This design was run with a modified .lib file in place of the original IHP SG13G2 PDK's. Gate delays, capacitances and power were changed (see the excerpt below), so these are not the results of the original IHP SG13G2. The PDK's .lef, .gds and wire RC files are unchanged.

<file path="src/rtl/student_fir_quant_if.sv">
// Output sample stream of the FIR quantiser.
// Valid/ready handshake, first-word-fall-through head.
interface student_fir_quant_if #(
    parameter int DATA_SIZE = 16
);
    logic [DATA_SIZE-1:0] sample_out;
    logic                 valid_out;
    logic                 ready_in;

    modport master (
        output sample_out,
        output valid_out,
        input  ready_in
    );

    modport slave (
        input  sample_out,
        input  valid_out,
        output ready_in
    );
endinterface

</file>
<file path="src/rtl/student_fir_quant.sv">
// FIR output stage: capture, round, shift, saturate,
// then buffer in a small FWFT FIFO with status reporting.
module student_fir_quant #(
    parameter int DATA_SIZE  = 16,
    parameter int ACC_WIDTH  = 32,
    parameter int SHIFT      = 15,
    parameter int FIFO_DEPTH = 4
) (
    input  logic                        clk_i,
    input  logic                        rst_ni,
    input  logic                        valid_strobe_in,
    input  logic [ACC_WIDTH-1:0]        y_in,
    student_fir_quant_if.master         out_if,
    input  logic                        clear_i,
    output logic                        overflow_o,
    output logic [15:0]                 sat_count_o,
    output logic [$clog2(FIFO_DEPTH):0] level_o
);
    localparam int AW = $clog2(FIFO_DEPTH);
    localparam int LW = AW + 1;
    localparam int RS = (SHIFT > 0) ? SHIFT - 1 : 0;
    localparam logic [ACC_WIDTH:0] RND =
        (SHIFT > 0) ? ((ACC_WIDTH+1)'(1) << RS) : '0;

    logic                 strobe_prev;
    logic                 start;
    logic [ACC_WIDTH-1:0] acc_q;
    logic                 s1_valid;

    logic signed [ACC_WIDTH:0] t_s;
    logic signed [ACC_WIDTH:0] q_s;
    logic                      in_range;
    logic                      sat;
    logic [DATA_SIZE-1:0]      result;

    logic [DATA_SIZE-1:0] mem [FIFO_DEPTH];
    logic [AW-1:0]        wr_ptr;
    logic [AW-1:0]        rd_ptr;
    logic [LW-1:0]        level_q;
    logic                 full;
    logic                 pop;
    logic                 push;
    logic                 drop;

    assign start = valid_strobe_in && !strobe_prev;

    always_ff @(posedge clk_i) begin
        if (!rst_ni) begin
            strobe_prev <= 1'b0;
            s1_valid    <= 1'b0;
            acc_q       <= '0;
        end else begin
            strobe_prev <= valid_strobe_in;
            s1_valid    <= start;
            if (start) begin
                acc_q <= y_in;
            end
        end
    end

    // One guard bit keeps the rounding add from wrapping at the top.
    always_comb begin
        t_s      = $signed({acc_q[ACC_WIDTH-1], acc_q} + RND);
        q_s      = t_s >>> SHIFT;
        in_range = (&q_s[ACC_WIDTH:DATA_SIZE-1])
                 | (~|q_s[ACC_WIDTH:DATA_SIZE-1]);
        sat      = !in_range;
        result   = q_s[DATA_SIZE-1:0];
        if (!in_range) begin
            result = q_s[ACC_WIDTH]
                   ? {1'b1, {(DATA_SIZE-1){1'b0}}}
                   : {1'b0, {(DATA_SIZE-1){1'b1}}};
        end
    end

    assign full = (level_q == LW'(FIFO_DEPTH));
    assign pop  = out_if.valid_out && out_if.ready_in;
    assign push = s1_valid && (!full || pop);
    assign drop = s1_valid && full && !pop;

    always_ff @(posedge clk_i) begin
        if (!rst_ni) begin
            wr_ptr  <= '0;
            rd_ptr  <= '0;
            level_q <= '0;
            for (int i = 0; i < FIFO_DEPTH; i++) begin
                mem[i] <= '0;
            end
        end else begin
            if (push) begin
                mem[wr_ptr] <= result;
                wr_ptr      <= wr_ptr + 1'b1;
            end
            if (pop) begin
                rd_ptr <= rd_ptr + 1'b1;
            end
            level_q <= level_q + LW'(push) - LW'(pop);
        end
    end

    always_ff @(posedge clk_i) begin
        if (!rst_ni) begin
            overflow_o  <= 1'b0;
            sat_count_o <= '0;
        end else if (clear_i) begin
            overflow_o  <= 1'b0;
            sat_count_o <= '0;
        end else begin
            if (drop) begin
                overflow_o <= 1'b1;
            end
            if (s1_valid && sat && sat_count_o != 16'hFFFF) begin
                sat_count_o <= sat_count_o + 16'd1;
            end
        end
    end

    assign out_if.sample_out = mem[rd_ptr];
    assign out_if.valid_out  = (level_q != '0);
    assign level_o           = level_q;
endmodule

</file>
<file path="src/flat_wrapper.sv">
// flat-port wrapper written by rule: the top's interface ports become plain ports
module student_fir_quant_flat 
#(
    parameter int DATA_SIZE  = 16,
    parameter int ACC_WIDTH  = 32,
    parameter int SHIFT      = 15,
    parameter int FIFO_DEPTH = 4
)
  (clk_i, rst_ni, valid_strobe_in, y_in, clear_i, overflow_o, sat_count_o, level_o, out_if_sample_out, out_if_valid_out, out_if_ready_in);
  student_fir_quant_if #(.DATA_SIZE(DATA_SIZE)) out_if_i ();
  input  logic clk_i;
  input  logic rst_ni;
  input  logic valid_strobe_in;
  input  logic [ACC_WIDTH-1:0] y_in;
  input  logic clear_i;
  output logic overflow_o;
  output logic [15:0] sat_count_o;
  output logic [$clog2(FIFO_DEPTH):0] level_o;
  output wire logic [$bits(out_if_i.sample_out)-1:0] out_if_sample_out;
  output wire logic [$bits(out_if_i.valid_out)-1:0] out_if_valid_out;
  input wire logic [$bits(out_if_i.ready_in)-1:0] out_if_ready_in;
  assign out_if_sample_out = out_if_i.sample_out;
  assign out_if_valid_out = out_if_i.valid_out;
  assign out_if_i.ready_in = out_if_ready_in;
  student_fir_quant #(.DATA_SIZE(DATA_SIZE), .ACC_WIDTH(ACC_WIDTH), .SHIFT(SHIFT), .FIFO_DEPTH(FIFO_DEPTH)) u_core (.clk_i(clk_i), .rst_ni(rst_ni), .valid_strobe_in(valid_strobe_in), .y_in(y_in), .out_if(out_if_i), .clear_i(clear_i), .overflow_o(overflow_o), .sat_count_o(sat_count_o), .level_o(level_o));
endmodule
</file>
<file path="config.mk">
export PLATFORM = ihp-sg13g2
export DESIGN_NAME = student_fir_quant_flat
export DESIGN_NICKNAME = d
export VERILOG_FILES = /design/src/rtl/student_fir_quant_if.sv /design/src/rtl/student_fir_quant.sv /design/src/flat_wrapper.sv
export SDC_FILE = /design/constraint.sdc
export NUM_CORES = 1
export LEC_CHECK = 0
export BUFFER_PORTS_ARGS = -buffer_cell sg13g2_buf_2
export CORE_MARGIN = 18
export CORE_UTILIZATION = 53
export CTS_CLUSTER_DIAMETER = 200
export DETAILED_ROUTE_END_ITERATION = 8
export LIB_FILES = /design/modified/sg13g2_stdcell_typ_1p20V_25C.lib
export PLACE_DENSITY = 0.76
export SLEW_MARGIN = 20
export SYNTH_ARGS = -nofsm -noshare
export SYNTH_HDL_FRONTEND = slang
export SYNTH_SLANG_ARGS = --single-unit
</file>
<file path="constraint.sdc">
create_clock -name clk_i -period 1.1 [get_ports clk_i]
set_input_delay 0.055 -clock clk_i [delete_from_list [all_inputs] [get_ports clk_i]]
set_output_delay 0.055 -clock clk_i [all_outputs]
set_load 0.01 [all_outputs]
</file>
<file path="ihp-sg13g2_excerpts/config.mk">
# From ihp-sg13g2/config.mk (excerpt)
# The design's config.mk overrides what is set with ?=.
export DONT_USE_CELLS += \
sg13g2_lgcp_1 \
sg13g2_sighold \
sg13g2_slgcp_1 \
sg13g2_dfrbp_2
export MIN_ROUTING_LAYER    ?= Metal2
export MAX_ROUTING_LAYER    ?= Metal5
</file>
<file path="ihp-sg13g2_excerpts/tech.lef">
# From ihp-sg13g2/lef/sg13g2_tech.lef (excerpt)
LAYER Metal1
  TYPE ROUTING ;
  DIRECTION HORIZONTAL ;
  PITCH 0.42 ;
  WIDTH 0.16 ;
END Metal1
LAYER Metal2
  TYPE ROUTING ;
  DIRECTION VERTICAL ;
  PITCH 0.48 ;
  WIDTH 0.20 ;
END Metal2
LAYER Metal3
  TYPE ROUTING ;
  DIRECTION HORIZONTAL ;
  PITCH 0.42 ;
  WIDTH 0.20 ;
END Metal3
LAYER Metal4
  TYPE ROUTING ;
  DIRECTION VERTICAL ;
  PITCH 0.48 ;
  WIDTH 0.20 ;
END Metal4
LAYER Metal5
  TYPE ROUTING ;
  DIRECTION HORIZONTAL ;
  PITCH 0.42 ;
  WIDTH 0.20 ;
END Metal5
# From ihp-sg13g2/lef/sg13g2_stdcell.lef (excerpt)
SITE CoreSite
  CLASS CORE ;
  SIZE 0.48 BY 3.78 ;
END CoreSite
</file>
<file path="ihp-sg13g2_excerpts/setRC.tcl">
# From ihp-sg13g2/setRC.tcl (excerpt)
# Resistance in kohm and capacitance in pF, per um of wire. Final timing uses extracted values instead.
set_layer_rc -layer Metal2 -resistance 2.53519E-03 -capacitance 1.69121E-04
set_layer_rc -layer Metal3 -resistance 1.54329E-03 -capacitance 1.82832E-04
set_layer_rc -layer Metal4 -resistance 6.31424E-04 -capacitance 1.66454E-04
set_layer_rc -layer Metal5 -resistance 6.84051E-04 -capacitance 8.57431E-05
set_wire_rc -signal -resistance 2.07259E-03 -capacitance 1.73072E-04
set_wire_rc -clock -resistance 2.48603E-03 -capacitance 1.44812E-04
</file>
<file path="ihp-sg13g2_excerpts/modified/cells.lib">
/* modified .lib (not the original values) */
/* An excerpt, not the whole library; the values are the modified ones that the flow read. Cells:
   for some kinds of gate, the type with the most total area after synthesis. Some cells of the
   worst setup path after layout are included. Some of that path's arcs have their delay table, with
   only the index points near the path's slews and loads. Further tables are examples, with their
   first few index points only. Everything else is left out. */
/* /design/modified/sg13g2_stdcell_typ_1p20V_25C.lib (modified) */
library (sg13g2_stdcell_typ_1p20V_25C) {
  delay_model : table_lookup;
  capacitive_load_unit (1,pf);
  leakage_power_unit : "1pW";
  time_unit : "1ns";
  voltage_unit : "1V";
  nom_voltage : 1.2;
  power_lut_template (POWER_7x7ds1) {
    variable_1 : input_transition_time;
    variable_2 : total_output_net_capacitance;
  }
  lu_table_template (TIMING_DELAY_7x7ds1) {
    variable_1 : input_net_transition;
    variable_2 : total_output_net_capacitance;
  }
  power_lut_template (passive_POWER_7x1ds1) {
    variable_1 : input_transition_time;
  }
  cell (sg13g2_a21oi_1) {
    area : 9.072;
    cell_leakage_power : 117.911;
    pin (Y) {
      direction : "output";
      function : "!((A1*A2)+B1)";
      timing () {
        related_pin : "A1";
        timing_sense : negative_unate;
        timing_type : combinational;
        cell_fall (TIMING_DELAY_7x7ds1) {
          index_1 ("0.0186, 0.0966");
          index_2 ("0.0234, 0.039, 0.0648");
          values ( \
            "0.0886228, 0.13088, 0.200581", \
            "0.116349, 0.158988, 0.228669" \
          );
        }
      }
    }
    pin (A1) {
      direction : "input";
      capacitance : 0.0022303;
    }
    pin (A2) {
      direction : "input";
      capacitance : 0.00225662;
    }
    pin (B1) {
      direction : "input";
      capacitance : 0.00212993;
    }
  }
  cell (sg13g2_and2_1) {
    area : 9.072;
    cell_leakage_power : 138.986;
    pin (X) {
      direction : "output";
      function : "(A*B)";
      timing () {
        related_pin : "A";
        timing_sense : positive_unate;
        timing_type : combinational;
        cell_rise (TIMING_DELAY_7x7ds1) {
          index_1 ("0.0186, 0.0966");
          index_2 ("0.001, 0.0234, 0.039");
          values ( \
            "0.0437563, 0.0891541, 0.117998", \
            "0.0650016, 0.111042, 0.139836" \
          );
        }
      }
    }
    pin (A) {
      direction : "input";
      capacitance : 0.00221203;
    }
    pin (B) {
      direction : "input";
      capacitance : 0.00220642;
    }
  }
  cell (sg13g2_buf_1) {
    area : 7.2576;
    cell_leakage_power : 70.6029;
    pin (X) {
      direction : "output";
      function : "A";
      timing () {
        related_pin : "A";
        timing_sense : positive_unate;
        timing_type : combinational;
        cell_fall (TIMING_DELAY_7x7ds1) {
          index_1 ("0.0186, 0.0966");
          index_2 ("0.001, 0.0234");
          values ( \
            "0.0437396, 0.0895495", \
            "0.0709495, 0.117973" \
          );
        }
      }
    }
    pin (A) {
      direction : "input";
      capacitance : 0.00181071;
    }
  }
  cell (sg13g2_dfrbpq_1) {
    area : 48.9888;
    cell_leakage_power : 627.935;
    pin (Q) {
      direction : "output";
      function : "IQ";
      timing () {
        related_pin : "CLK";
        timing_sense : non_unate;
        timing_type : rising_edge;
        cell_rise (TIMING_DELAY_7x7ds1) {
          index_1 ("0.0186, 0.0966, 0.174");
          index_2 ("0.001, 0.0234, 0.039");
          values ( \
            "0.110982, 0.157305, 0.188059", \
            "0.137657, 0.184388, 0.215225", \
            "0.155882, 0.202527, 0.233356" \
          );
        }
      }
    }
    pin (CLK) {
      direction : "input";
      capacitance : 0.00265889;
      internal_power () {
        rise_power (passive_POWER_7x1ds1) {
          index_1 ("0.0186, 0.0966");
          values ( \
            "0.0140294, 0.0135388" \
          );
        }
      }
    }
    pin (D) {
      direction : "input";
      capacitance : 0.00136284;
    }
    pin (RESET_B) {
      direction : "input";
      capacitance : 0.00488319;
    }
    ff (IQ,IQN) {
      clear : "RESET_B'";
      clocked_on : "CLK";
      next_state : "D";
    }
  }
  cell (sg13g2_inv_1) {
    area : 5.4432;
    cell_leakage_power : 83.1642;
    pin (Y) {
      direction : "output";
      function : "!(A)";
      timing () {
        related_pin : "A";
        timing_sense : negative_unate;
        timing_type : combinational;
        cell_rise (TIMING_DELAY_7x7ds1) {
          index_1 ("0.0186, 0.0966");
          index_2 ("0.001, 0.0234, 0.039");
          values ( \
            "0.0252946, 0.104423, 0.157609", \
            "0.0489951, 0.156676, 0.211981" \
          );
        }
      }
    }
    pin (A) {
      direction : "input";
      capacitance : 0.0025807;
    }
  }
  cell (sg13g2_mux4_1) {
    area : 38.1024;
    cell_leakage_power : 464.975;
    pin (X) {
      direction : "output";
      function : "(A0*(!S0*!S1))+(A1*(S0*!S1))+(A2*(!S0*S1))+(A3*(S0*S1))";
      timing () {
        related_pin : "A0";
        timing_sense : positive_unate;
        timing_type : combinational;
        cell_rise (TIMING_DELAY_7x7ds1) {
          index_1 ("0.0186, 0.0966, 0.174");
          index_2 ("0.001, 0.0234");
          values ( \
            "0.148492, 0.234549", \
            "0.184082, 0.270284", \
            "0.213843, 0.301069" \
          );
        }
      }
      internal_power () {
        related_pin : "S1";
        rise_power (POWER_7x7ds1) {
          index_1 ("0.0186, 0.0966, 0.174");
          index_2 ("0.001, 0.0234");
          values ( \
            "0.00803139, 0.00835452", \
            "0.00834826, 0.00873965", \
            "0.00864197, 0.00893799" \
          );
        }
      }
    }
    pin (A0) {
      direction : "input";
      capacitance : 0.00292152;
    }
    pin (A1) {
      direction : "input";
      capacitance : 0.00289773;
    }
    pin (A2) {
      direction : "input";
      capacitance : 0.0029201;
    }
    pin (A3) {
      direction : "input";
      capacitance : 0.00298495;
    }
    pin (S0) {
      direction : "input";
      capacitance : 0.00866122;
    }
    pin (S1) {
      direction : "input";
      capacitance : 0.00526895;
    }
  }
  cell (sg13g2_nand3_1) {
    area : 9.072;
    cell_leakage_power : 103.75;
    pin (Y) {
      direction : "output";
      function : "!(A*B*C)";
    }
    pin (A) {
      direction : "input";
      capacitance : 0.00276458;
    }
    pin (B) {
      direction : "input";
      capacitance : 0.00288911;
    }
    pin (C) {
      direction : "input";
      capacitance : 0.00286;
    }
  }
  cell (sg13g2_nand4_1) {
    area : 10.8864;
    pin (Y) {
      direction : "output";
      function : "!(A*B*C*D)";
      timing () {
        related_pin : "D";
        timing_sense : negative_unate;
        timing_type : combinational;
        cell_fall (TIMING_DELAY_7x7ds1) {
          index_1 ("0.0186, 0.0966");
          index_2 ("0.001, 0.0234");
          values ( \
            "0.0572398, 0.180014", \
            "0.0750679, 0.20009" \
          );
        }
      }
    }
    pin (A) {
      direction : "input";
      capacitance : 0.00275619;
    }
    pin (B) {
      direction : "input";
      capacitance : 0.00288993;
    }
    pin (C) {
      direction : "input";
      capacitance : 0.00290791;
    }
    pin (D) {
      direction : "input";
      capacitance : 0.00287937;
    }
  }
  cell (sg13g2_nor2_1) {
    area : 7.2576;
    cell_leakage_power : 82.0943;
    pin (Y) {
      direction : "output";
      function : "!(A+B)";
    }
    pin (A) {
      direction : "input";
      capacitance : 0.00273661;
    }
    pin (B) {
      direction : "input";
      capacitance : 0.00262715;
    }
  }
  cell (sg13g2_nor4_2) {
    area : 21.7728;
    pin (Y) {
      direction : "output";
      function : "!(A+B+C+D)";
      timing () {
        related_pin : "A";
        timing_sense : negative_unate;
        timing_type : combinational;
        cell_rise (TIMING_DELAY_7x7ds1) {
          index_1 ("0.0186, 0.0966");
          index_2 ("0.001, 0.0468, 0.078");
          values ( \
            "0.0922993, 0.320475, 0.47351", \
            "0.113428, 0.34206, 0.495644" \
          );
        }
      }
    }
    pin (A) {
      direction : "input";
      capacitance : 0.00518299;
    }
    pin (B) {
      direction : "input";
      capacitance : 0.00514544;
    }
    pin (C) {
      direction : "input";
      capacitance : 0.00510485;
    }
    pin (D) {
      direction : "input";
      capacitance : 0.00498057;
    }
  }
  cell (sg13g2_o21ai_1) {
    area : 9.072;
    cell_leakage_power : 181.095;
    pin (Y) {
      direction : "output";
      function : "!((A1+A2)*B1)";
      timing () {
        related_pin : "A1";
        timing_sense : negative_unate;
        timing_type : combinational;
        cell_rise (TIMING_DELAY_7x7ds1) {
          index_1 ("0.0966, 0.174");
          index_2 ("0.001, 0.0234, 0.039");
          values ( \
            "0.0810461, 0.217627, 0.309121", \
            "0.0968014, 0.2412, 0.333029" \
          );
        }
      }
      internal_power () {
        related_pin : "B1";
        rise_power (POWER_7x7ds1) {
          index_1 ("0.0186, 0.0966");
          index_2 ("0.001, 0.0234, 0.039");
          values ( \
            "0.00136365, 0.00177718, 0.00177104", \
            "0.00124016, 0.00158713, 0.0016185" \
          );
        }
      }
    }
    pin (A1) {
      direction : "input";
      capacitance : 0.0034727;
    }
    pin (A2) {
      direction : "input";
      capacitance : 0.00344082;
    }
    pin (B1) {
      direction : "input";
      capacitance : 0.00330592;
    }
  }
  cell (sg13g2_or3_1) {
    area : 12.7008;
    cell_leakage_power : 143.869;
    pin (X) {
      direction : "output";
      function : "(A+B+C)";
      timing () {
        related_pin : "A";
        timing_sense : positive_unate;
        timing_type : combinational;
        cell_rise (TIMING_DELAY_7x7ds1) {
          index_1 ("0.0186, 0.0966, 0.174");
          index_2 ("0.001, 0.0234, 0.039");
          values ( \
            "0.0432528, 0.088572, 0.117858", \
            "0.0706461, 0.11623, 0.145488", \
            "0.0892701, 0.135585, 0.164819" \
          );
        }
      }
    }
    pin (A) {
      direction : "input";
      capacitance : 0.00267206;
    }
    pin (B) {
      direction : "input";
      capacitance : 0.00260346;
    }
    pin (C) {
      direction : "input";
      capacitance : 0.00247517;
    }
  }
  cell (sg13g2_tiehi) {
    area : 7.2576;
    cell_leakage_power : 64.4534;
    pin (L_HI) {
      direction : "output";
      function : "1";
    }
  }
  cell (sg13g2_xnor2_1) {
    area : 14.5152;
    cell_leakage_power : 266.831;
    pin (Y) {
      direction : "output";
      function : "!(A^B)";
      timing () {
        related_pin : "A";
        timing_sense : non_unate;
        timing_type : combinational;
        cell_rise (TIMING_DELAY_7x7ds1) {
          index_1 ("0.0186, 0.0966, 0.174");
          index_2 ("0.001, 0.0234");
          values ( \
            "0.0391652, 0.134219", \
            "0.0589952, 0.15738", \
            "0.071314, 0.177384" \
          );
        }
      }
    }
    pin (A) {
      direction : "input";
      capacitance : 0.00607153;
    }
    pin (B) {
      direction : "input";
      capacitance : 0.00549537;
    }
  }
}
</file>
Results with the modified .lib:
Yosys cells after proc, flatten, opt, wreduce, memory -nomap -nowiden --
Memories as Yosys holds them, arrays and structs flattened. A register that Yosys moved wholly into a read port is not among the register bits. Index checks and enable logic that the tools add are counted.
Cells by class: add/sub/neg operators 6, equal/unequal tests 2, multiplexer cells 11, bitwise gates (word level) 2, reduce and logical (&&, ||, !) cells 18
Operator list (count):
- $mux W16 | 3
- $add A32 B16 Y33 const B | 1
- $add A16 B1 Y16 const B | 1
- $ne A16 B16 Y1 const B | 1
- $reduce_or A16 Y1 | 1
- $logic_and A1 B1 Y1 | 7
- $mux W2 | 3
- $logic_not A1 Y1 | 5
- $mux W1 | 5
- $add A2 B1 Y2 const B | 2
- $add A3 B1 Y3 | 1
- $eq A3 B3 Y1 const B | 1
- $reduce_and A3 Y1 | 1
- $reduce_bool A3 Y1 | 1
- $reduce_or A3 Y1 | 1
- $sub A3 B1 Y3 | 1
- $reduce_or A2 Y1 | 1
- $logic_or A1 B1 Y1 | 1
- $not A1 Y1 | 1
- $or A1 B1 Y1 | 1
Storage, ports and cells: register bits after elaboration 58, RAM bits 64, input port bits 37, output and inout port bits 37, word-level logic and storage cells 48, memories 1
Memories:
- u_core.mem | depth 4, bits a word 16, read ports 1, clocked after Yosys merged registers in 1, write ports 4, line student_fir_quant.sv:36 | logic [DATA_SIZE-1:0] mem [FIFO_DEPTH];

Logic depth before layout (Yosys ltp) --
depth in word-level cells 9, gate-level depth with buffers 11, depth with buffers taken out 6

Least setup slack after synthesis --
Ideal clock, no wire load.
kind reg-to-reg, start point register u_core.acc_q[16], end point register u_core.sat_count_o[0], setup time 0.084 ns, arrival 1.045 ns, required time 1.016 ns, path slack -0.029 ns, stages on the path, launching flop included 10, clock period less this slack 1.129 ns, path through dfrbpq_1 > buf_8 > nand4_1 > nor4_2 > mux2_2 > o21ai_1 > buf_4 > buf_16 > xnor2_1 > nor2_1
On the way: word-level cells in the longest chain between the ends 7
RTL lines:
- start, declared | line student_fir_quant.sv:27 | logic [ACC_WIDTH-1:0] acc_q;
- start signal, assigned | line student_fir_quant.sv:56 | acc_q <= y_in;
- $add A32 B16 Y33 (*) | line student_fir_quant.sv:63 | t_s = $signed({acc_q[ACC_WIDTH-1], acc_q} + RND);
- $reduce_or A3 Y1 | line student_fir_quant.sv:66 | | (~|q_s[ACC_WIDTH:DATA_SIZE-1]);
- $logic_not A1 Y1 | line student_fir_quant.sv:66
- $or A1 B1 Y1 (*) | line student_fir_quant.sv:66
- $logic_not A1 Y1 (*) | line student_fir_quant.sv:67 | sat = !in_range;
- $logic_and A1 B1 Y1 (*) (2 in a row) | line student_fir_quant.sv:112 | if (s1_valid && sat && sat_count_o != 16'hFFFF) begin
- end signal, assigned | line student_fir_quant.sv:113 | sat_count_o <= sat_count_o + 16'd1;
- end, declared | line student_fir_quant.sv:16 | output logic [15:0] sat_count_o,
Mark *: on every way between the ends. The rest lies on a longest branch, timed or not. A chain may end at the register's enable or synchronous reset.

Cells and area after synthesis, for the excerpt's cell types --
Instances and area:
- dfrbpq_1 | count 110, total area 5388.8 um2
- o21ai_1 | count 80, total area 725.8 um2
- mux4_1 | count 16, total area 609.6 um2
- nand3_1 | count 57, total area 517.1 um2
- a21oi_1 | count 56, total area 508.0 um2
- buf_1 | count 54, total area 391.9 um2
- and2_1 | count 23, total area 208.7 um2
- nor2_1 | count 25, total area 181.4 um2
- xnor2_1 | count 12, total area 174.2 um2
- or3_1 | count 11, total area 139.7 um2
- nand4_1 | count 8, total area 87.1 um2
- inv_1 | count 13, total area 70.8 um2
- nor4_2 | count 2, total area 43.5 um2
- tiehi | count 1, total area 7.3 um2
- types not in the excerpt (18) | count 113, total area 1284.6 um2
- all cells | count 581, total area 10338.5 um2

Cell delays on the worst setup path of the routed design --
Extracted parasitics: loads include the wires, and delays are computed at the effective capacitance, not at the whole load.
Launch: kind reg-to-reg, clock arrival at the launching flip-flop 0.2119 ns
Arc by arc:
- dfrbpq_1 | arc CLK -> Q, transitions rise -> rise, wire delay to the input 0.0000 ns, input slew 0.0216 ns, fanout 2, load 0.0082 pF, arc delay 0.1269 ns, output arrival 0.3388 ns
- nand4_1 | arc D -> Y, transitions rise -> fall, wire delay to the input 0.0000 ns, input slew 0.0307 ns, fanout 1, load 0.0026 pF, arc delay 0.0690 ns, output arrival 0.4078 ns
- buf_2 | arc A -> X, transitions fall -> fall, wire delay to the input 0.0000 ns, input slew 0.0470 ns, fanout 2, load 0.0246 pF, arc delay 0.0878 ns, output arrival 0.4956 ns
- buf_1 | arc A -> X, transitions fall -> fall, wire delay to the input 0.0007 ns, input slew 0.0416 ns, fanout 4, load 0.0214 pF, arc delay 0.0937 ns, output arrival 0.5900 ns
- nor4_2 | arc A -> Y, transitions fall -> rise, wire delay to the input 0.0001 ns, input slew 0.0618 ns, fanout 2, load 0.0094 pF, arc delay 0.1458 ns, output arrival 0.7359 ns
- a21oi_2 | arc A2 -> Y, transitions rise -> fall, wire delay to the input 0.0001 ns, input slew 0.1170 ns, fanout 4, load 0.0185 pF, arc delay 0.0761 ns, output arrival 0.8121 ns
- a21oi_1 | arc A2 -> Y, transitions fall -> rise, wire delay to the input 0.0004 ns, input slew 0.0516 ns, fanout 2, load 0.0108 pF, arc delay 0.0826 ns, output arrival 0.8950 ns
- buf_2 | arc A -> X, transitions rise -> rise, wire delay to the input 0.0001 ns, input slew 0.0838 ns, fanout 6, load 0.0250 pF, arc delay 0.1032 ns, output arrival 0.9984 ns
- a21oi_1 | arc A1 -> Y, transitions rise -> fall, wire delay to the input 0.0003 ns, input slew 0.0514 ns, fanout 4, load 0.0244 pF, arc delay 0.1026 ns, output arrival 1.1012 ns
- o21ai_1 | arc A1 -> Y, transitions fall -> rise, wire delay to the input 0.0008 ns, input slew 0.1021 ns, fanout 1, load 0.0028 pF, arc delay 0.0932 ns, output arrival 1.1952 ns
End of the path: arrival 1.1952 ns, required time 1.2299 ns, path slack 0.0346 ns

Results with the modified .lib:
==> results.py <==
metrics = {
    "yosys": {
        "yosysTopAreaCellShare_pct": 52.1,
        "post_synth_mux_area_share_pct": 8.55,
        "synth_compound_gate_area_share_pct": 12.2,
        "yosys.area_share.xor_xnor_pct": 2.81,
        "synth_cell_type_count": 32,
        "synth.area.top_cells": "dfrbpq_1 (52%), o21ai_1 (7.0%), mux4_1 (5.9%)",
        "synth_sequential_area_ratio_pct": 52.1,
        "synth_comb_area_leader": "simple AND/OR/NAND/NOR gates",
        "postSynthAreaPerCell_sq_um": 17.8,
        "ys.flop_type": "dfrbpq_1",
        "ys_warn_count": 1,
        "yosys.area.top_type": "dfrbpq_1",
        "ys_ff_latch": 110,
        "synthesis.area_sq_um": 10300,
        "syn_inst": 581,
        "post_synth_and_or_nand_nor_area_fraction_pct": 18.0,
    },
    "power_and_ir_drop": {
        "combinationalPowerShare_pct": 4.7,
        "power-per-cell-area_nw_per_um2": 858,
        "clockPowerShare_pct": 30.1,
        "max_vdd_drop_uv": 11700,
        "switching_share_pct": 12.3,
        "power.switching_mw": 1.34,
        "p_leak_nw": 502,
        "seq_power_share_pct": 65.3,
        "p_int_mw": 9.54,
    },
    "global_routing": {
        "track_usage_pct": 8.72,
        "number_of_antenna_violations_at_the_first_check_in_global_routing": 0,
        "first_global_vias": 4603,
        "grt_remaining_overflow": 0,
        "grt_start_max_net_pins": 17,
        "grt_first_pass_wirelength_mm": 31.0,
    },
    "timing": {
        "post-route-period-util_pct": 96.9,
        "period_minus_ws_final_ns": 1.07,
        "layout_setup_ws_ns": 0.0346,
        "worst-slew-pin-transition_ns": 0.266,
        "rsz0062_at_grt": "true",
        "hold_violations": 0,
        "max_fanout_violation_count": 1,
        "max-slew-margin-rel_pct": 89.4,
        "worst_clock_skew_ns": 0.00803,
        "timing.final.setup_violations": 0,
        "timing_max_transition_violations_final": 0,
        "timing.fmax_ghz": 0.939,
    },
    "cts": {
        "clock_path_buffers": 2,
        "clk_pin_slew_ns": 0.02,
        "cts_num_sinks": 110,
        "cts_tree": "built",
        "htree_num_levels": 4,
        "clock-root-buffer": "buf_8",
        "clkLatencyLatePin_ns": 0.22,
        "cts_made_buffers": 17,
    },
    "placement": {
        "place.gp.congestion": 0.507,
        "io_buffers": 59,
        "dp_cells": 758,
        "setup_slack_at_placement_ns": -0.0516,
        "detailed_place_hpwl_mm": 14.8,
    },
    "critical_path": {
        "crit_required_ns": 1.23,
        "worstSetupEndpointType": "flip-flop",
        "timing.critical_path.fanout_max": 6,
        "worst-endpoint-arrival_ns": 1.20,
        "criticalPathCategory": "flip-flop to flip-flop",
        "crit_path_start_kind": "flip-flop",
    },
    "detailed_routing": {
        "num_vias": 4723,
        "drt_first_pass_iters": 5,
        "initialDrtViolationCount": 233,
        "dr_wl_metal3_mm": 7.77,
        "routed_wire_length_per_instance_um": 25.0,
        "postRouteWirelength_mm": 19.8,
        "metal4WireLength_um": 806,
        "vias_per_cell": 5.96,
        "drc": 0,
        "drt.antenna.violating_nets": 0,
        "wirelength_metal2_mm": 11.2,
    },
    "die": {
        "floorplan.initialDensity_pct": 54.6,
        "die-height_um": 176,
        "die_footprint_sq_um": 30900,
        "taps": 0,
        "core_area_sq_um": 18900,
        "ios": 74,
        "die_width_um": 176,
        "core.rowCount": 36,
    },
    "run": {
        "max_cap_violations": 0,
    },
    "layout": {
        "fin_cells": 792,
        "antennaDiodeCount": 0,
        "layout_cell_share_with_drive_strength_beyond_1_pct": 13.8,
        "flow.area_growth_from_synthesis_pct": 22.6,
        "fin_nets": 829,
        "post-route-util_pct": 66.9,
        "final.fill_count": 914,
    },
    "run_status": {
        "status": "complete, but fails checks",
        "violations_in_the_final_reports": "max-fanout violations",
    },
    "min_path": {
        "worstHoldPathType": "input port to flip-flop",
    },
}
-- layout by cell type, fill, tap and decap left out, types with 8 or more instances in the layout --
master / Yosys / routed
dfrbpq_1: 110 / 110
or3_1: 11 / 11
o21ai_1: 80 / 80
nor2b_1: 11 / 11
mux4_1: 16 / 16
buf_16: 1 / 16
and2_1: 23 / 23
mux2_1: 14 / 14
nand2_1: 35 / 34
nor2_1: 25 / 24
buf_2: 6 / 72
a21oi_1: 56 / 51
nand4_1: 8 / 8
tiehi: 1 / 110
xnor2_1: 12 / 12
nand2b_1: 10 / 9
inv_1: 13 / 14
buf_1: 54 / 65
xor2_1: 8 / 8
nand3_1: 57 / 57
-- power groups by stage --
stage | registers, mW | clock network (mW) | logic (mW)
finish | 7.10 | 3.27 | 0.507
global route | 7.11 | 3.46 | 0.559
CTS | 7.10 | 3.31 | 0.485
detailed placement | 7.15 | 0 | 0.467
global placement | 7.14 | 0 | 0.454
floorplan | 7.12 | 0 | 0.372
-- repair_timing --
item / CTS / global route
setup buffers: 1 / 9
hold buffers: 6 / 0
pin swaps: 1 / 9
gates resized for setup: 2 / 22
setup endpoints to repair: 38 / 71
endpoints found under the hold margin: 6 / 0
-- worst max-delay path: stages, from the launching register on --
cell and delay [ns]:
dfrbpq_1 0.13, nand4_1 0.07, buf_2 0.09, buf_1 0.09, nor4_2 0.15, a21oi_2 0.08, a21oi_1 0.08, buf_2 0.10
a21oi_1 0.10, o21ai_1 0.09
-- area by class of cell --
cell class / count / area [sq um] / area share, %
Timing Repair Buffer: 148 / 1300 / 10.3
Clock inverter: 2 / 10.9 / 0.0859
Sequential cell: 110 / 5390 / 42.5
Clock buffer: 17 / 749 / 5.91
Tie cell: 110 / 798 / 6.30
Multi-Input combinational cell: 392 / 4350 / 34.3
Inverter: 13 / 72.6 / 0.572
-- cell families (layout without fill, tap and decap cells) --
logic type | count (synthesis) | after routing
other | 1 | 110
muxes | 31 | 31
DFF | 110 | 110
AOI/OAI and AO/OA | 138 | 138
xor gates and xnor gates | 20 | 20
buffers and inverters | 78 | 180
and+or+nand+nor | 203 | 203
-- per-stage QoR --
step / hold WS, ns / setup TNS (ns) / total power [mW] / instance area [sq um]
floorplan: 0.120 / 0 / 7.49 / 11100
global placement: 0.165 / 0 / 7.60 / 11600
detailed placement: 0.171 / -0.466 / 7.61 / 11600
CTS: 0.0110 / 0 / 10.9 / 12500
global route: 0.0209 / -0.521 / 11.1 / 12700
finish: 0.0182 / 0 / 10.9 / 12700
-- synth_stat cells (12+ instances only) --
master and number:
dfrbpq_1 110, mux4_1 16, nor2_1 25, mux2_1 14
buf_1 54, and2_1 23, xnor2_1 12, o21ai_1 80
a21oi_1 56, nand3_1 57, inv_1 13, nand2_1 35
-- state kept, by name, summed over array words and instances, names as in the netlist, named ones only --
name and flops:
u_core.mem 64, u_core.acc_q 18, u_core.sat_count_o 16, u_core.level_o 3, u_core.rd_ptr 2, u_core.wr_ptr 2
u_core.overflow_o 1, u_core.s1_valid 1, u_core.strobe_prev 1
-- worst paths after layout --
path                                           to                          start  slack [ns]  depth (start not counted)
setup / recovery  u_core.mem[2][12]$_SDFFCE_PN0P_  u_core.acc_q[16]$_SDFFE_PN0P_        0.03                          9
hold / removal     u_core.overflow_o$_SDFFE_PP0P_                        clear_i        0.02                          3
setup reg to reg  u_core.mem[2][12]$_SDFFCE_PN0P_  u_core.acc_q[16]$_SDFFE_PN0P_        0.03                          9
hold reg to reg        u_core.s1_valid$_SDFF_PN0_  u_core.strobe_prev$_SDFF_PN0_        0.17                          1
-- metal layers --
metal | vias up | GRT usage (%) | share of wire (%)
Metal5 | - | 0 | 0.056
Metal2 | 2136 | 23.7 | 57
Metal1 | 2444 | - | -
Metal3 | 140 | 12.4 | 39
Metal4 | 3 | 0.191 | 4.1
Power figures use the tool's default switching activity.
